<file path="src/rtl/load_store_unit_if.sv">
// load_store_unit_if: core request/response handshake plus word-organised data memory port
interface load_store_unit_if;
    logic        req_valid;
    logic        req_ready;
    logic        req_write;
    logic [1:0]  req_size;
    logic        req_unsigned;
    logic [31:0] req_addr;
    logic [31:0] req_wdata;
    logic        resp_valid;
    logic [31:0] resp_rdata;
    logic        resp_error;
    logic        MemWrite;
    logic        MemRead;
    logic [31:0] address;
    logic [31:0] writeData;
    logic [31:0] readData;

    modport master (
        output req_valid, req_write, req_size, req_unsigned, req_addr, req_wdata, readData,
        input  req_ready, resp_valid, resp_rdata, resp_error, MemWrite, MemRead, address, writeData
    );

    modport slave (
        input  req_valid, req_write, req_size, req_unsigned, req_addr, req_wdata, readData,
        output req_ready, resp_valid, resp_rdata, resp_error, MemWrite, MemRead, address, writeData
    );
endinterface

</file>
<file path="src/rtl/load_store_unit.sv">
// load_store_unit: one-at-a-time load/store engine with read-modify-write for sub-word stores
module load_store_unit #(
    parameter int MEM_WORDS = 512
) (
    input logic clk,
    input logic rst_n,
    load_store_unit_if.slave bus
);
    typedef enum logic [1:0] {IDLE, READ, WRITE, RESP} state_t;

    state_t      state, next;
    logic [31:0] addr, wdata, old_word;
    logic [1:0]  size;
    logic        wr, uns, err;
    logic        req_err;
    logic [31:0] word_idx, mask, merged, ext;
    logic [4:0]  sh_b, sh_h, sh;
    logic [7:0]  byte_v;
    logic [15:0] half_v;

    assign req_err = bus.req_size == 2'b11
                   || (bus.req_size == 2'b01 && bus.req_addr[0])
                   || (bus.req_size == 2'b10 && bus.req_addr[1:0] != 2'b00)
                   || {2'b00, bus.req_addr[31:2]} >= 32'(MEM_WORDS);

    assign word_idx = {2'b00, addr[31:2]};
    assign sh_b     = {addr[1:0], 3'b000};
    assign sh_h     = {addr[1], 4'b0000};
    assign sh       = size == 2'b01 ? sh_h : sh_b;
    assign byte_v   = 8'(old_word >> sh_b);
    assign half_v   = 16'(old_word >> sh_h);
    assign ext      = size == 2'b00 ? {{24{~uns & byte_v[7]}}, byte_v}
                    : size == 2'b01 ? {{16{~uns & half_v[15]}}, half_v}
                    : old_word;
    assign mask     = size == 2'b00 ? 32'h0000_00ff << sh_b
                    : size == 2'b01 ? 32'h0000_ffff << sh_h
                    : 32'hffff_ffff;
    assign merged   = (old_word & ~mask) | ((wdata << sh) & mask);

    // State register, request latch at accept, and capture of the memory word during READ
    always_ff @(posedge clk or negedge rst_n) begin
        if (!rst_n) begin
            state    <= IDLE;
            addr     <= '0;
            wdata    <= '0;
            size     <= '0;
            wr       <= 1'b0;
            uns      <= 1'b0;
            err      <= 1'b0;
            old_word <= '0;
        end else begin
            state <= next;
            if (state == IDLE && bus.req_valid) begin
                addr  <= bus.req_addr;
                wdata <= bus.req_wdata;
                size  <= bus.req_size;
                wr    <= bus.req_write;
                uns   <= bus.req_unsigned;
                err   <= req_err;
            end
            if (state == READ)
                old_word <= bus.readData;
        end
    end

    // Next state and all outputs decoded purely from state and latched registers
    always_comb begin
        next           = state;
        bus.req_ready  = 1'b0;
        bus.resp_valid = 1'b0;
        bus.resp_error = 1'b0;
        bus.resp_rdata = '0;
        bus.MemRead    = 1'b0;
        bus.MemWrite   = 1'b0;
        bus.address    = '0;
        bus.writeData  = '0;
        case (state)
            IDLE: begin
                bus.req_ready = 1'b1;
                if (bus.req_valid)
                    next = req_err ? RESP : (!bus.req_write || bus.req_size != 2'b10) ? READ : WRITE;
            end
            READ: begin
                bus.MemRead = 1'b1;
                bus.address = word_idx;
                next        = wr ? WRITE : RESP;
            end
            WRITE: begin
                bus.MemWrite  = 1'b1;
                bus.address   = word_idx;
                bus.writeData = merged;
                next          = RESP;
            end
            RESP: begin
                bus.resp_valid = 1'b1;
                bus.resp_error = err;
                bus.resp_rdata = (err || wr) ? 32'h0 : ext;
                next           = IDLE;
            end
        endcase
    end
endmodule

</file>
<file path="src/flat_wrapper.sv">
// flat-port wrapper written by rule: the top's interface ports become plain ports
module load_store_unit_flat 
#(
    parameter int MEM_WORDS = 512
)
  (clk, rst_n, bus_req_valid, bus_req_write, bus_req_size, bus_req_unsigned, bus_req_addr, bus_req_wdata, bus_readData, bus_req_ready, bus_resp_valid, bus_resp_rdata, bus_resp_error, bus_MemWrite, bus_MemRead, bus_address, bus_writeData);
  load_store_unit_if bus_i ();
  input logic clk;
  input logic rst_n;
  input wire logic [$bits(bus_i.req_valid)-1:0] bus_req_valid;
  input wire logic [$bits(bus_i.req_write)-1:0] bus_req_write;
  input wire logic [$bits(bus_i.req_size)-1:0] bus_req_size;
  input wire logic [$bits(bus_i.req_unsigned)-1:0] bus_req_unsigned;
  input wire logic [$bits(bus_i.req_addr)-1:0] bus_req_addr;
  input wire logic [$bits(bus_i.req_wdata)-1:0] bus_req_wdata;
  input wire logic [$bits(bus_i.readData)-1:0] bus_readData;
  output wire logic [$bits(bus_i.req_ready)-1:0] bus_req_ready;
  output wire logic [$bits(bus_i.resp_valid)-1:0] bus_resp_valid;
  output wire logic [$bits(bus_i.resp_rdata)-1:0] bus_resp_rdata;
  output wire logic [$bits(bus_i.resp_error)-1:0] bus_resp_error;
  output wire logic [$bits(bus_i.MemWrite)-1:0] bus_MemWrite;
  output wire logic [$bits(bus_i.MemRead)-1:0] bus_MemRead;
  output wire logic [$bits(bus_i.address)-1:0] bus_address;
  output wire logic [$bits(bus_i.writeData)-1:0] bus_writeData;
  assign bus_i.req_valid = bus_req_valid;
  assign bus_i.req_write = bus_req_write;
  assign bus_i.req_size = bus_req_size;
  assign bus_i.req_unsigned = bus_req_unsigned;
  assign bus_i.req_addr = bus_req_addr;
  assign bus_i.req_wdata = bus_req_wdata;
  assign bus_i.readData = bus_readData;
  assign bus_req_ready = bus_i.req_ready;
  assign bus_resp_valid = bus_i.resp_valid;
  assign bus_resp_rdata = bus_i.resp_rdata;
  assign bus_resp_error = bus_i.resp_error;
  assign bus_MemWrite = bus_i.MemWrite;
  assign bus_MemRead = bus_i.MemRead;
  assign bus_address = bus_i.address;
  assign bus_writeData = bus_i.writeData;
  load_store_unit #(.MEM_WORDS(MEM_WORDS)) u_core (.clk(clk), .rst_n(rst_n), .bus(bus_i));
endmodule
</file>
<file path="config.mk">
export PLATFORM = ihp-sg13g2
export DESIGN_NAME = load_store_unit_flat
export DESIGN_NICKNAME = d
export VERILOG_FILES = /design/src/rtl/load_store_unit_if.sv /design/src/rtl/load_store_unit.sv /design/src/flat_wrapper.sv
export SDC_FILE = /design/constraint.sdc
export NUM_CORES = 1
export LEC_CHECK = 0
export BUFFER_PORTS_ARGS = -buffer_cell sg13g2_buf_2
export CAP_MARGIN = 5
export CORE_MARGIN = 30
export CORE_UTILIZATION = 24
export CTS_BUF_LIST = sg13g2_buf_8
export DETAILED_ROUTE_END_ITERATION = 16
export PLACE_DENSITY = 0.51
export SYNTH_ARGS = -nofsm -noshare
export SYNTH_HDL_FRONTEND = slang
export SYNTH_SLANG_ARGS = --single-unit
</file>
<file path="constraint.sdc">
create_clock -name clk -period 2.98 [get_ports clk]
set_input_delay 0.447 -clock clk [delete_from_list [all_inputs] [get_ports clk]]
set_output_delay 0.447 -clock clk [all_outputs]
set_load 0.05 [all_outputs]
</file>
==> metrics.md <==
| Metric | Value |
|---|---|
| Fin Clk Skew | `0.00353 ns` |
| CP endpoint | `bus_resp_rdata[16]` |
| Ports | `204` |
| CP top delay family | `buffers and inverters` |
| Final Worst Setup Slack | `between 0.6 and 0.7 ns` |
| Width of the die | `around 280 um` |
| Main synth FF type | `dfrbpq_1` |
| Largest net degree at the start of global routing | `17` |
| Root Driver | `buf_8` |
| Initial Util | `0.244` |
| WP depth | `8` |
| Initial antenna violation count | `0` |
| Cell chain of the critical path | `buf_1 > mux2_1 > mux2_1 > nand3_1 > buf_1 > buf_1 > a21oi_1 > buf_2` |
| Sequential area share after synthesis | `0.453` |
| Routed Antenna Nets | `0` |
| Yosys warning total | `1` |
| Post-cts sizing count | `0` |
| Fin nets | `around 960` |
| Routed Metal2 length | `17.3 mm` |
| RSZ-0062 raised after global routing | `no` |
| Post-DP HPWL | `around 30 mm` |
| Final Util | `0.292` |
| Rows | `between 50 and 60` |
| CTS tree | `done` |
| Hold Vio Cnt, Final | `0` |
| Worst path slowest cell | `dfrbpq_1` |
| Drt total wl | `35.1 mm` |
| Min Tclk post-route | `2.30 ns` |
| Setup TNS | `0 ns` |
| RR Startpoint | `u_core.state[0]` |
| Leading cell type in the layout, fill and taps excluded | `buf_2` |
| Top-area cell type share of the netlist area | `0.453` |
| Crit path DAT | `1.85 ns` |
| Pre-CTS setup slack | `0.913 ns` |
| Vias in the first global route | `5957` |
| Syn Inst Count | `618` |
| Cell Area, Synth | `between 10000 and 15000 sq um` |
| Worst path bufs/invs | `4` |
| RR Endpoint | `u_core.old_word[17]` |
| Worst vdd ir | `30.3 mV` |
| FF+latch count, synth | `roughly 100` |
| Fmax | `0.435 GHz` |
| Routed length on Metal3 | `roughly 17 mm` |
| CTS clock-pin slew for the worst setup and hold paths | `0.03 ns` |
| Startpoint Class | `flop` |
| Num CTS Buffers | `17` |
| Synth area leaders | `dfrbpq_1 45%, mux2_1 17%, a21oi_1 5.2%` |
| Worst setup EP type | `primary output` |
| Gpl congestion | `0.563` |
| N_taps | `0` |
| Setup violators final | `0` |
| Detailed-route via count | `about 5.4k` |
| Power Density | `600 nW/um^2` |
| CTS Hold Bufs | `0` |
| Cell taking the most area after synthesis | `dfrbpq_1` |
| Metal4 WL | `669 um` |
| Syn_area_per_cell | `roughly 18 sq um` |
| Clock latency on the worst-skew pair | `0.24 ns` |
| Proportion of layout cells with a drive suffix above 1 | `0.278` |
| Worst Path Required | `2.53 ns` |
| Clock Sinks | `between 100 and 150` |
| Die footprint | `75800 sq um` |
| Max_slew headroom | `0.819` |
| Max-cap viol count | `0` |
| Total GRT Usage | `0.0607` |
| Max-fanout violation count | `1` |
| Initial DRC count | `276` |
| Pin slew with the least headroom to its limit | `0.454 ns` |
| Library cells used by synthesis | `31` |
| H-tree depth | `4` |
| Pleak | `2080 nW` |
| First-pass GRT wire length | `49.7 mm` |
| I/O Buffers | `around 200` |
| Most frequent cells in the layout | `203 x buf_2, 104 x mux2_1, 103 x dfrbpq_1` |
| Postcts setup bufs | `0` |
| Fin crit share | `0.772` |
| CP most frequent cell | `buf_1` |
| Reg2reg path depth | `5` |
| CP max stage delay | `0.27 ns` |
| Layout Cells excl Fill | `861` |
| HP Class | `flop to flop` |
| Failing checks | `fanout limit` |
| Status | `complete, but fails checks` |
| Wire length per cell | `40.7 um` |
| Final slew viol count | `0` |
| FF-to-FF setup slack | `1.29 ns` |
| Setup crit start | `u_core.addr[1]` |
| Crit path kind | `flop to primary output` |
| Drt drc | `0` |
| Drt first pass iters | `4` |
| Top Metal Used | `Metal4` |
| Clock Path Buffers | `2` |
| Die Ht | `275 um` |
| Area Overhead vs Synth | `19.3%` |
| Cells after DPL | `835` |
| CORE AREA | `about 46000 sq um` |
| Post-DR vias/cell | `6.23` |
| Worst-path maximum fanout | `8` |
| GR Overflow Total | `0` |
| Diodes inserted | `0` |
layout make-up:
type	instances	area (sq um)
clock buffer	17	401
timing repair buffer	274	2360
inverter	28	160
clock inverter	9	49.0
fill	3106	32200
tie	2	14.5
sequential	103	5050
multi-input combinational	428	5250
Yosys cell counts, types with 6 or more instances:
cell type  instances
and3_1            17
a21oi_1           64
mux2_1           104
inv_1             26
a21oi_2           15
nor2_1            21
buf_2             24
dfrbpq_1         103
buf_8              6
nand2b_1          11
buf_1             13
a21o_1            10
nor3_1            12
a221oi_1           9
nand2_1           42
and2_1            41
mux4_1             9
o21ai_1           48
buf_4             15
a22oi_1            9
layer usage:
layer,track usage,up-vias
Metal5,0,-
Metal4,0,0
Metal3,0.107,95
Metal2,0.139,2537
Metal1,-,2732
stage by stage:
step | hold WS (ns) | power (mW) | area, sq um
finish | 0.297 | 7.96 | 13300
global route | 0.325 | 8.42 | 13300
CTS | 0.303 | 8.03 | 13300
detailed placement | 0.294 | 7.22 | 12800
global placement | 0.293 | 7.22 | 12800
floorplan | 0.272 | 6.14 | 11100
logic make-up after synthesis:
group / count (synthesis) / share of synthesized area
flops: 103 / 0.453
simple gates: 160 / 0.128
compound gates: 155 / 0.143
mux: 113 / 0.200
other cells: 1 / 0.000652
buf+inv: 86 / 0.0747
worst min-delay path: stages (launching register included):
cell,delay [ns]
dfrbpq_1,0.19
nand2_1,0.04
o21ai_1,0.04
power by group:
group	total, mW	internal (mW)	switching [mW]
clock	0.792	0.426	0.364
sequential	3.34	2.83	0.513
combinational	3.82	1.50	2.33
registers in the layout, indices dropped and copies added (netlist names):
register / count
u_core.addr: 32
u_core.old_word: 32
u_core.wdata: 32
u_core.size: 2
u_core.state: 2
u_core.err: 1
u_core.uns: 1
u_core.wr: 1
worst min path at each step:
stage	end	startpoint	cells past startpoint	slack, ns
final	u_core.err	u_core.err	2	0.30
after global routing	u_core.addr[23]	u_core.addr[23]	1	0.33
after detailed placement	u_core.err	u_core.err	2	0.29
after global placement	u_core.err	u_core.err	2	0.29
after CTS	u_core.err	u_core.err	2	0.30
after floorplan	u_core.err	u_core.err	2	0.27
(Power assumes the default switching activity.)
